==> src/rtl/nibble_serial_addsub.sv <==
// Nibble-serial adder/subtractor: one 4-bit lookahead slice per clock,
// with the slice carry held in a flop between nibbles.
module nibble_serial_addsub #(
    parameter int WIDTH = 16
) (
    input  logic             clk,
    input  logic             rst_n,
    input  logic             start_valid,
    output logic             start_ready,
    input  logic [WIDTH-1:0] a,
    input  logic [WIDTH-1:0] b,
    input  logic             sub,
    output logic             result_valid,
    input  logic             result_ready,
    output logic [WIDTH-1:0] sum,
    output logic             cout,
    output logic             overflow,
    output logic             busy
);

    localparam int NIB = WIDTH / 4;
    localparam int IW  = (NIB > 1) ? $clog2(NIB) : 1;

    typedef enum logic [1:0] {
        IDLE,
        RUN,
        DONE
    } state_t;

    state_t           state_q;
    logic [WIDTH-1:0] a_q;
    logic [WIDTH-1:0] b_q;
    logic [WIDTH-1:0] sum_q;
    logic [WIDTH-1:0] sum_d;
    logic [IW-1:0]    idx_q;
    logic             carry_q;
    logic             cout_q;
    logic             ovf_q;
    logic             rv_q;

    logic [3:0] an;
    logic [3:0] bn;
    logic [3:0] p;
    logic [3:0] g;
    logic [3:0] c;
    logic [3:0] sn;
    logic       last;

    always_comb begin
        an = a_q[4*int'(idx_q) +: 4];
        bn = b_q[4*int'(idx_q) +: 4];
        p  = an ^ bn;
        g  = an & bn;
        // Flat lookahead: every carry comes straight from carry_q
        c[0] = g[0] | (p[0] & carry_q);
        c[1] = g[1] | (p[1] & g[0]) | (p[1] & p[0] & carry_q);
        c[2] = g[2] | (p[2] & g[1]) | (p[2] & p[1] & g[0])
             | (p[2] & p[1] & p[0] & carry_q);
        c[3] = g[3] | (p[3] & g[2]) | (p[3] & p[2] & g[1])
             | (p[3] & p[2] & p[1] & g[0])
             | (p[3] & p[2] & p[1] & p[0] & carry_q);
        sn    = p ^ {c[2:0], carry_q};
        sum_d = sum_q;
        sum_d[4*int'(idx_q) +: 4] = sn;
        last  = (int'(idx_q) == NIB - 1);
    end

    always_ff @(posedge clk or negedge rst_n) begin
        if (!rst_n) begin
            state_q <= IDLE;
            a_q     <= '0;
            b_q     <= '0;
            sum_q   <= '0;
            idx_q   <= '0;
            carry_q <= 1'b0;
            cout_q  <= 1'b0;
            ovf_q   <= 1'b0;
            rv_q    <= 1'b0;
        end else begin
            case (state_q)
                IDLE: begin
                    if (start_valid) begin
                        a_q     <= a;
                        b_q     <= b ^ {WIDTH{sub}};
                        carry_q <= sub;
                        idx_q   <= '0;
                        state_q <= RUN;
                    end
                end
                RUN: begin
                    sum_q   <= sum_d;
                    carry_q <= c[3];
                    idx_q   <= idx_q + 1'b1;
                    if (last) begin
                        cout_q  <= c[3];
                        ovf_q   <= c[2] ^ c[3];
                        rv_q    <= 1'b1;
                        state_q <= DONE;
                    end
                end
                DONE: begin
                    if (result_ready) begin
                        rv_q    <= 1'b0;
                        state_q <= IDLE;
                    end
                end
                default: state_q <= IDLE;
            endcase
        end
    end

    assign start_ready  = (state_q == IDLE);
    assign busy         = (state_q != IDLE);
    assign result_valid = rv_q;
    assign sum          = sum_q;
    assign cout         = cout_q;
    assign overflow     = ovf_q;

endmodule
==> config.mk <==
export PLATFORM = asap7
export DESIGN_NAME = nibble_serial_addsub
export DESIGN_NICKNAME = d
export VERILOG_FILES = /design/src/rtl/nibble_serial_addsub.sv
export SDC_FILE = /design/constraint.sdc
export NUM_CORES = 1
export LEC_CHECK = 0
export BUFFER_PORTS_ARGS = -buffer_cell BUFx2_ASAP7_75t_R
export CAP_MARGIN = 25
export CORE_AREA = 1 1 9.8 10
export CORNER = TC
export CTS_CLUSTER_DIAMETER = 40
export DETAILED_ROUTE_END_ITERATION = 7
export DIE_AREA = 0 0 10.8 11
export GPL_ROUTABILITY_DRIVEN = 0
export PLACE_DENSITY_LB_ADDON = 0.05
export SYNTH_ARGS = -nofsm -noshare
export SYNTH_HDL_FRONTEND = slang
export SYNTH_SLANG_ARGS = --single-unit
==> constraint.sdc <==
# times in ps, capacitances in fF
create_clock -name clk -period 1100 [get_ports clk]
set_input_delay 110 -clock clk [delete_from_list [all_inputs] [get_ports clk]]
set_output_delay 110 -clock clk [all_outputs]
set_load 2 [all_outputs]
After elaboration in Yosys (flattened, before gate mapping)
Index checks and enable logic that the tools add are counted.
{ "op_classes": {"add_sub_neg": 2, "n_eq_ne": 6, "shifts": 4, "muxes": 12, "bitwise": 31, "reduce_logical": 9} }
{ "ops": {"columns": ["cell", "n"], "rows": [
  ["negation 4 -> 33 bit", 1],
  ["variable shift 4 x 33 -> 16 bit, first input constant", 1],
  ["indexed part select 4 x 33 -> 16 bit", 1],
  ["indexed part select 16 x 5 -> 4 bit", 2],
  ["AND 1 bit", 16],
  ["bitwise mux 16 bit", 1],
  ["XOR 16 bit", 1],
  ["OR 1 bit", 10],
  ["two-way mux 2 bit", 4],
  ["XOR 4 bit", 2],
  ["!= test 2 bit, second input constant", 3],
  ["one-hot mux 2 bit (3 select lines)", 1],
  ["AND reduction 2 bit", 3],
  ["AND reduction 3 bit", 2],
  ["nonzero test 2 bit", 3],
  ["AND 4 bit", 1],
  ["== test 2 x 1 -> 1 bit, second input constant", 2],
  ["one-hot mux 1 bit (2 select lines)", 2],
  ["one-hot mux 2 bit (2 select lines)", 1],
  ["two-way mux 1 bit", 3],
  ["adder 2 x 1 -> 2 bit, second input constant", 1],
  ["== test 2 bit, second input constant", 1],
  ["logical NOT 2 bit", 1],
  ["XOR 1 bit", 1]
]} }
{ "totals": {"regBits": 56, "in_bits": 37, "output_inout_bits": 21, "word_cells": 73} }

Depth between registers and ports, before layout
Gate-level depths: netlist of the first run.
{ "logic_depth": {"word_depth": 9, "mapped_depth": 13, "depth_no_buf": 10} }

Least setup slack after synthesis of the first run
No wires, ideal clock.
{ "synth_path": {"path_kind": "reg-to-reg", "startpoint": "reg idx_q[1]", "endpoint": "reg sum_q[1] (netlist: sum[1])", "setup_ps": 8.5, "arrival_time_ps": 384.0, "t_required_ps": 1091.5, "slack_ps": 707.5, "path_stages_with_launch": 12, "n_path_buf": 3, "period_less_slack_ps": 392.5, "path_cell_list": "DFFASRHQNx1 -> BUFx12f -> BUFx4f -> BUFx2 -> AND2x2 -> AO21x1 -> OA21x2 -> FAx1 -> INVx1 -> FAx1 -> AND2x2 -> AO21x1"} }
{ "synth_between": {"elab_chain_len": 9, "word_cells_on_any_way": 24, "classes_between": "add/sub (1); shift (4); mux (1); bitwise (18)"} }
{ "synth_rtl": {"columns": ["item", "line_no", "rtl"], "rows": [
  ["start, declared", "35", "logic [IW-1:0] idx_q;"],
  ["start signal, assigned", "93", "idx_q <= idx_q + 1'b1;"],
  ["indexed part select 16 x 5 -> 4 bit (on tied branches)", "50, 51", null],
  ["XOR 4 bit or AND 4 bit (tied branches)", "52, 53", null],
  ["AND 1 bit (on tied branches)", "57, 58", null],
  ["OR 1 bit, or another cell as far along", "57", "c[2] = g[2] | (p[2] & g[1]) | (p[2] & p[1] & g[0])"],
  ["OR 1 bit or AND 1 bit (tied branches)", "57, 58", null],
  ["OR 1 bit", "58", "| (p[2] & p[1] & p[0] & carry_q);"],
  ["XOR 4 bit", "62", "sn = p ^ {c[2:0], carry_q};"],
  ["indexed part select 4 x 33 -> 16 bit", "64", "sum_d[4*int'(idx_q) +: 4] = sn;"],
  ["bitwise mux 16 bit (*)", "64", null],
  ["end signal, assigned", "91", "sum_q <= sum_d;"],
  ["end, declared", "33", "logic [WIDTH-1:0] sum_q;"]
]} }
Mark *: on every way between the ends. The rest lies on a longest branch, timed or not.
A chain may end at the register's enable or synchronous reset.

Worst setup path after layout of the first run
Same ends and word-level chain as after synthesis.

==> impl_metrics.yaml, run 1 <==
final_layout:
  fin_nets: 453
  design_area_um2: 52.9
  final_cell_mix: "62 x BUFx2, 56 x DFFASRHQNx1, 56 x TIEHIx1, 45 x NAND2x1, 42 x INVx1"
  antennaDiodeCount: 0
  layout_commonest_cell: "BUFx2"
  drive_above_1_share_pct: 36.9
  syn2layout_area_growth_pct: 17.3
cts:
  cts_resized: 0
  clock_path_buffers: 2
  numCtsBuffers: 5
  cts_sinks: 56
  hold_buffers: 0
  clk_pin_slew_ps: 49
  clk_latency_ps: 60
  post-cts-setup-buffers: 0
  ctsHtreeMaxLevel: 2
  cts_root_buf: "BUFx2"
  cts_tree: "built"
detailed_routing:
  via_per_inst: 5.89
  ant_nets: 0
  wl_m2_um: 272
  drc: 0
  wl_m3_um: 371
  wl_m4_um: 57
  dr.pass1.iters: 3
  wl_per_cell_um: 1.53
  finalWirelength_um: 737
  drtIter0Drc: 122
  dr_total_vias: 2833
timing:
  grt_setup_unrepaired: "false"
  timing.fmax_mhz: 2040
  setup-violations-final: 0
  relSlewSlack_pct: 18.1
  finalHoldViolCount: 0
  worstMarginPinSlew_ps: 262
  period_needed_ps: 489
  period_share_pct: 44.5
  drv_slew: 0
  tns_ps: 0
  clock_skew_ps: 7.51
critical_path:
  cp.arrival_ps: 547
  crit_buf_inv: 2
  slowest_delay_ps: 177
  cp_slowest_cell: "DFFASRHQNx1"
  criticalPathCategory: "reg -> reg"
  cp_top_family: "flip-flops"
  path_max_fanout: 35
  path_cells: "INVx1, AO21x1, OA21x2, FAx1, INVx1, FAx1, AND2x2, AO21x1"
  worstPathRequired_ps: 1158
  crit_path_end_kind: "flip-flop"
  cp-start-kind: "flip-flop"
synth:
  syn_area_um2: 45.1
  ys_warn_count: 1
  synth_seq_cells: 56
  synth_cell_type_count: 28
  yosysSeqAreaShare_pct: 47.0
  syn_inst: 312
  syn_area_per_cell_um2: 0.145
grt:
  grt-ovfl-total: 0
  grt_usage_pct: 8.11
  grt_pass1_vias: 2811
  grt_pass1_wl_um: 1250
  grt_max_degree: 57
placement:
  placed_cell_area_um2: 52.0
  hpwlAfterDp_um: 552
  portBuffers: 57
power:
  power_density_mw_per_mm2: 7190
  p_total_mw: 0.380
  peakVddDrop_mv: 1.82
  p_leak_nw: 32.7
floorplan:
  dieArea_um2: 119
  die_h_um: 11
  rows: 33
  coreArea_um2: 77.9
  die_w_um: 10.8
  start_util_pct: 57.9
  ios: 58
run:
  maxCapViolCount: 0
worst_hold_path:
  hold_path.class: "in -> reg"
status:
  status: "completed"
==> metal layers <==
layer  part of all wire (%)  GRT usage [%]
M2                       37           17.7
M5                      4.7           2.66
M6                        0              0
M4                      7.7           2.84
M7                        0              0
M3                       50           16.6
==> power by group <==
group,total [mW],leakage (nW),switching [mW],internal (mW)
logic,0.215,21.4,0.105,0.109
clock network,0.0337,1.19,0.0184,0.0153
registers,0.132,10.1,0.0274,0.104
==> state kept, by name (all words and copies together), names as in the netlist <==
name / cells
state_q: 2
overflow: 1
idx_q: 2
cout: 1
a_q: 16
carry_q: 1
b_q: 16
sum: 16
result_valid: 1
==> metrics by stage <==
step                instances  util, %  worst slack, ps  hold WS, ps
floorplan                 367        -              707         67.7
global placement          473     66.7              624         70.2
detailed placement        473     66.7              609         70.3
CTS                       481     67.9              606         59.7
global route              481     67.9              583         57.2
finish                    481     67.9              611         60.9
==> cells by family after synthesis <==
group                    after synthesis  synth area share, %
AO/OA/AOI/OAI                         84                 18.8
buffers and inverters                 60                 7.92
other                                  1               0.0969
AND/OR/NAND/NOR                       88                 17.7
XOR/XNOR                              20                 7.17
flip-flops                            56                 47.0
adder cells (fa/ha/maj)                3                 1.20
==> cell type report <==
type	count	area, um2
clock buffer	8	0.948
tap	66	1.92
timing repair buffer	58	4.24
tie	56	2.45
inverter	42	1.84
multi-input combinational	195	20.3
sequential	56	21.2
fill	464	25.0
==> final timing paths <==
| kind | start | endpoint | slack, ps | depth (start not counted) |
|---|---|---|---|---|
| min | a[7] | a_q[7] | 61 | 2 |
| max reg2reg | idx_q[1] | sum[1] | 611 | 8 |
| max in group asynchronous | rst_n | a_q[11] | 951 | 1 |
| min reg2reg | sum[14] | sum[14] | 67 | 2 |
| max | idx_q[1] | sum[1] | 611 | 8 |
| min in group asynchronous | rst_n | sum[10] | 86 | 1 |
==> cells in the mapped netlist (all sizes together) <==
master	instances	area, um2
DFFASRHQN	56	21.2
NAND2	45	3.94
INV	42	1.84
OA21	35	3.57
AO21	31	2.71
BUF	18	1.74
NOR2	18	1.81
AND2	13	1.14
OA211	12	1.40
XNOR2	11	1.79
XOR2	9	1.44
OR3	6	0.525
OR2	3	0.262
AND3	2	0.175
FA	2	0.408
AO221	1	0.146
AOI21	1	0.117
AOI22	1	0.146
MAJ	1	0.131
NOR3	1	0.160
OA22	1	0.146
OAI21	1	0.117
OAI22	1	0.146
TIEHI	1	0.0437
Power figures use the tool's default switching activity.
==> inputs of run 2 (changes only) <==
- CORE_AREA: 1 1 9.8 10 -> 1 1 10 10.2
- DIE_AREA: 0 0 10.8 11 -> 0 0 11 11.2
- clock period: 1100 -> 487 ps (I/O delays scaled with it)
==> impl_metrics.yaml, run 2 (synthesized netlist as in run 1, its figures left out) <==
status:
  status: "completed"
run:
  maxCapViolCount: 0
critical_path:
  cp.arrival_ps: 436
  path_cells: "BUFx3, AND2x2, AO21x1, OA21x2, FAx1, INVx1, AO21x1, AOI22x1, XNOR2x1, OA21x2"
  cp_top_family: "compound AO/OA/AOI/OAI gates"
  ff2ff_path_depth: 10
  path_max_fanout: 18
  cp.depth: 10
  crit_path_end_kind: "flip-flop"
  criticalPathCategory: "reg -> reg"
  cp-start-kind: "flip-flop"
  slowest_delay_ps: 88
  crit_buf_inv: 2
  worstPathRequired_ps: 531
  cp_slowest_cell: "DFFASRHQNx1"
power:
  power_density_mw_per_mm2: 16000
  p_leak_nw: 33.6
  peakVddDrop_mv: 4.22
  swShare_pct: 39.7
  intPower_mw: 0.519
  power_frac_comb_pct: 57.7
  p_switching_mw: 0.342
  pwr-share-clk_pct: 8.9
  seqPwrFrac_pct: 33.4
  p_total_mw: 0.861
final_layout:
  antennaDiodeCount: 0
  fillers: 465
  fin_nets: 465
  layout_commonest_cell: "BUFx2"
  fin_cells: 493
  drive_above_1_share_pct: 38.6
  syn2layout_area_growth_pct: 19.3
  design_area_um2: 53.8
  finish.utilization_pct: 67.4
  final_cell_mix: "72 x BUFx2, 56 x DFFASRHQNx1, 56 x TIEHIx1, 45 x NAND2x1, 42 x INVx1"
cts:
  post-cts-setup-buffers: 0
  cts_resized: 0
  clock_path_buffers: 2
  cts_tree: "built"
  clk_pin_slew_ps: 49
  cts_sinks: 56
  cts_root_buf: "BUFx2"
  numCtsBuffers: 5
  clk_latency_ps: 59
  ctsHtreeMaxLevel: 2
floorplan:
  start_util_pct: 56.5
  dieArea_um2: 123
  die_w_um: 11
  rows: 33
  die_h_um: 11.2
  coreArea_um2: 79.9
  ios: 58
worst_hold_path:
  hold_path.class: "in -> reg"
  whs_path_depth: 3
timing:
  worstMarginPinSlew_ps: 246
  clock_skew_ps: 6.39
  period_share_pct: 80.4
  setup-violations-final: 0
  whs_ps: 2.29
  relSlewSlack_pct: 23.3
  final.setup.worst_slack_ps: 95.2
  grt_setup_unrepaired: "false"
  period_needed_ps: 392
  finalHoldViolCount: 0
  tns_ps: 0
  timing.fmax_mhz: 2550
  drv_slew: 0
detailed_routing:
  ant_nets: 0
  wl_m3_um: 351
  via_per_inst: 5.80
  dr_total_vias: 2857
  finalWirelength_um: 719
  drtIter0Drc: 98
  drc: 0
  wl_per_cell_um: 1.46
  wl_m2_um: 283
  dr.pass1.iters: 4
  wl_m4_um: 54
placement:
  hpwlAfterDp_um: 539
  portBuffers: 57
  dp.cells: 475
  placed_cell_area_um2: 52.1
  place_ws_ps: 94.9
grt:
  grt-ovfl-total: 0
  grt_usage_pct: 7.48
  grt_pass1_wl_um: 1210
  grt_max_degree: 57
  grt_pass1_vias: 2688
## run 2: cell count changes in the layout (fill, tap and decap cells not counted)
cell   change
BUFx3      +2
BUFx2     +10
## run 2: layout make-up
class | count | area (um2) | area share (%)
Timing Repair Buffer | 70 | 5.15 | 9.56
Sequential cell | 56 | 21.2 | 39.4
Inverter | 42 | 1.84 | 3.41
Multi-Input combinational cell | 195 | 20.3 | 37.7
Clock buffer | 8 | 0.948 | 1.76
Tap cell | 66 | 1.92 | 3.58
Tie cell | 56 | 2.45 | 4.55
## run 2: worst paths after layout
kind / startpoint / to / slack [ps]
hold reg to reg: sum[10] / sum[10] / 67
min in group asynchronous: rst_n / b_q[11] / 30
hold / removal: result_ready / state_q[1] / 2
setup reg to reg: idx_q[1] / sum[15] / 95
max in group asynchronous: rst_n / a_q[12] / 408
setup / recovery: idx_q[1] / sum[15] / 95
## run 2: worst min-delay path: stages
cell     delay [ps]
BUFx2            14
OR3x1            15
NAND2x1           7
## run 2: per-layer routing
| metal | share of wire (%) | GRT usage (%) |
|---|---|---|
| M5 | 4.0 | 2.27 |
| M2 | 39 | 16.7 |
| M7 | 0 | 0 |
| M4 | 7.5 | 2.56 |
| M6 | 0 | 0 |
| M3 | 49 | 15.1 |
## run 2: power groups by stage
stage / clock, mW / combinational, mW / sequential [mW]
floorplan: 0 / 0.450 / 0.279
CTS: 0.0769 / 0.500 / 0.288
detailed placement: 0 / 0.498 / 0.293
global placement: 0 / 0.493 / 0.294
finish: 0.0763 / 0.497 / 0.287
global route: 0.0804 / 0.523 / 0.292
## run 2: timing repair
| item | 4_1_cts | 5_1_grt |
|---|---|---|
| hold buffers | 10 | 0 |
| setup endpoints to repair | 0 | 0 |
| endpoints found under the hold margin | 10 | 0 |
==> inputs of run 3 (changes only) <==
- ABC_AREA: default -> 1
- CORE_AREA: 1 1 10 10.2 -> 1 1 10.6 10.8
- DIE_AREA: 0 0 11 11.2 -> 0 0 11.6 11.8
- clock period: 487 -> 330 ps (I/O delays scaled with it)
==> impl_metrics.yaml, run 3 <==
critical_path:
  path_max_fanout: 6
  ff2ff_path_depth: 11
  cp_slowest_cell: "DFFASRHQNx1"
  crit_path_end_kind: "flip-flop"
  cp_top_family: "compound AO/OA/AOI/OAI gates"
  worstPathRequired_ps: 369
  cp.depth: 11
  crit_buf_inv: 2
  path_cells: "BUFx6f, OR3x1, OA211x2, FAx1, INVx1, AOI21x1, NAND2x1, NOR2x1, OAI21x1, XOR2x1, OAI21x1"
  cp.arrival_ps: 391
  cp-start-kind: "flip-flop"
  r2r_start: "idx_q[0]"
  slowest_delay_ps: 74
  crit_top_cell: "OAI21x1"
  crit_start: "idx_q[0]"
  criticalPathCategory: "reg -> reg"
timing:
  period_share_pct: 107
  finalHoldViolCount: 0
  period_needed_ps: 352
  timing.fmax_mhz: 2840
  clock_skew_ps: 6.55
  worstMarginPinSlew_ps: 241
  grt_setup_unrepaired: "true"
  drv_slew: 0
  relSlewSlack_pct: 24.8
  setup-violations-final: 14
  final.setup.worst_slack_ps: -22.0
  whs_ps: 4.37
  tns_ps: -160
final_layout:
  final_cell_mix: "97 x BUFx2, 60 x NOR2x1, 56 x DFFASRHQNx1, 56 x TIEHIx1, 47 x AO21x1"
  drive_above_1_share_pct: 34.3
  fin_cells: 559
  antennaDiodeCount: 0
  layout_commonest_cell: "BUFx2"
  syn2layout_area_growth_pct: 26.6
  fillers: 561
  fin_nets: 525
synth:
  syn_area_per_cell_um2: 0.141
  synth_top_area_share_pct: 45.9
  synth_seq_cells: 56
  synth_top_cell_by_area: "DFFASRHQNx1"
  syn_area_um2: 46.3
  yosysSeqAreaShare_pct: 45.9
  synth_most_common_cell: "NOR2x1"
  synthTopCellsByCount: "62 x NOR2x1, 56 x DFFASRHQNx1, 47 x AO21x1"
  synth_cell_type_count: 30
  ys_warn_count: 1
  ys_top_cells_by_area: "DFFASRHQNx1 46%, NOR2x1 12%, AO21x1 8.9%"
  synth_ff_type: "DFFASRHQNx1"
  syn_inst: 328
  async_flop_share_pct: 100
floorplan:
  start_util_pct: 49.8
  die_w_um: 11.6
  die_h_um: 11.8
  dieArea_um2: 137
  rows: 36
  ios: 58
  coreArea_um2: 92.9
power:
  p_total_mw: 1.35
  p_leak_nw: 37.1
  peakVddDrop_mv: 6.93
  power_density_mw_per_mm2: 23100
detailed_routing:
  finalWirelength_um: 772
  dr.pass1.iters: 2
  drtIter0Drc: 46
  via_per_inst: 5.65
  dr_total_vias: 3158
  drc: 0
  ant_nets: 0
  wl_per_cell_um: 1.38
run:
  maxCapViolCount: 0
placement:
  hpwlAfterDp_um: 581
  place_ws_ps: -22.8
  portBuffers: 57
  dp.cells: 516
cts:
  clk_latency_ps: 60
  clk_pin_slew_ps: 51
  ctsHtreeMaxLevel: 2
  cts_sinks: 56
  numCtsBuffers: 5
  cts_tree: "built"
  cts_root_buf: "BUFx2"
  clock_path_buffers: 2
grt:
  grt_usage_pct: 7.32
  grt_max_degree: 66
  grt_pass1_wl_um: 1320
  grt-ovfl-total: 0
  grt_pass1_vias: 3103
status:
  violations: "negative setup slack"
  status: "finished, violations left"
worst_hold_path:
  hold_path.class: "in -> reg"
  hold_start: "result_ready"
  whs_path_depth: 4
-- run 3: layout make-up --
type / instances / area, um2 / share of cell area, %
multi-input combinational: 207 / 21.2 / 36.2
inverter: 50 / 2.38 / 4.06
sequential: 56 / 21.2 / 36.2
clock buffer: 7 / 0.642 / 1.10
clock inverter: 1 / 0.0729 / 0.124
tie: 56 / 2.45 / 4.18
tap: 72 / 2.10 / 3.58
timing repair buffer: 110 / 8.47 / 14.5
-- run 3: worst reg2reg max path, stage by stage (launching register included) --
cell         delay (ps)
DFFASRHQNx1          74
BUFx6f               29
OR3x1                29
OA211x2              41
FAx1                 24
INVx1                24
AOI21x1              18
NAND2x1              15
NOR2x1               14
OAI21x1              19
XOR2x1               31
OAI21x1              14
-- run 3: final timing paths --
kind                                      to  slack (ps)
worst min register to register  result_valid          56
worst max register to register      overflow         -22
max in group asynchronous             b_q[1]         266
worst min-delay path              state_q[1]           4
worst max-delay path                overflow         -22
min in group asynchronous             sum[2]          15
-- run 3: kinds of logic (layout without fill, tap and decap cells) --
family,count (synthesis),count (layout),synth area share [%]
compound gates,79,79,17.0
xor+xnor,20,20,7.00
fa+ha+maj,3,3,1.17
buf+inv,64,168,8.38
flops,56,56,45.9
other cells,1,56,0.0945
simple gates,105,105,20.5
-- run 3: per-layer routing --
metal / track usage (%) / wire length, um / part of all wire, % / vias up
M1: - / - / - / 1265
M2: 15.6 / 288 / 37 / 1727
M3: 15.8 / 397 / 51 / 135
M4: 2.21 / 55 / 7.1 / 31
M5: 2.08 / 30 / 3.9 / 0
M6: 0 / 0 / 0 / 0
M7: 0 / 0 / 0 / -
-- run 3: repair_timing --
action,CTS,global route
endpoints found under the hold margin,19,8
hold buffers,26,8
endpoints found under the setup margin,15,15
gates resized for setup,2,0
setup buffers,1,0
pin swaps,6,10
-- run 3: stage by stage --
step	utilization (%)	area, um2
final	63.0	58.6
after detailed placement	59.4	55.2
after global routing	63.0	58.6
after CTS	62.4	58.0
after floorplan	-	48.8
after global placement	59.4	55.2
-- run 3: where the power goes --
group | internal [mW] | leakage (nW) | switching [mW]
combinational | 0.389 | 26.7 | 0.461
sequential | 0.337 | 9.61 | 0.0693
clock | 0.0326 | 0.793 | 0.0630
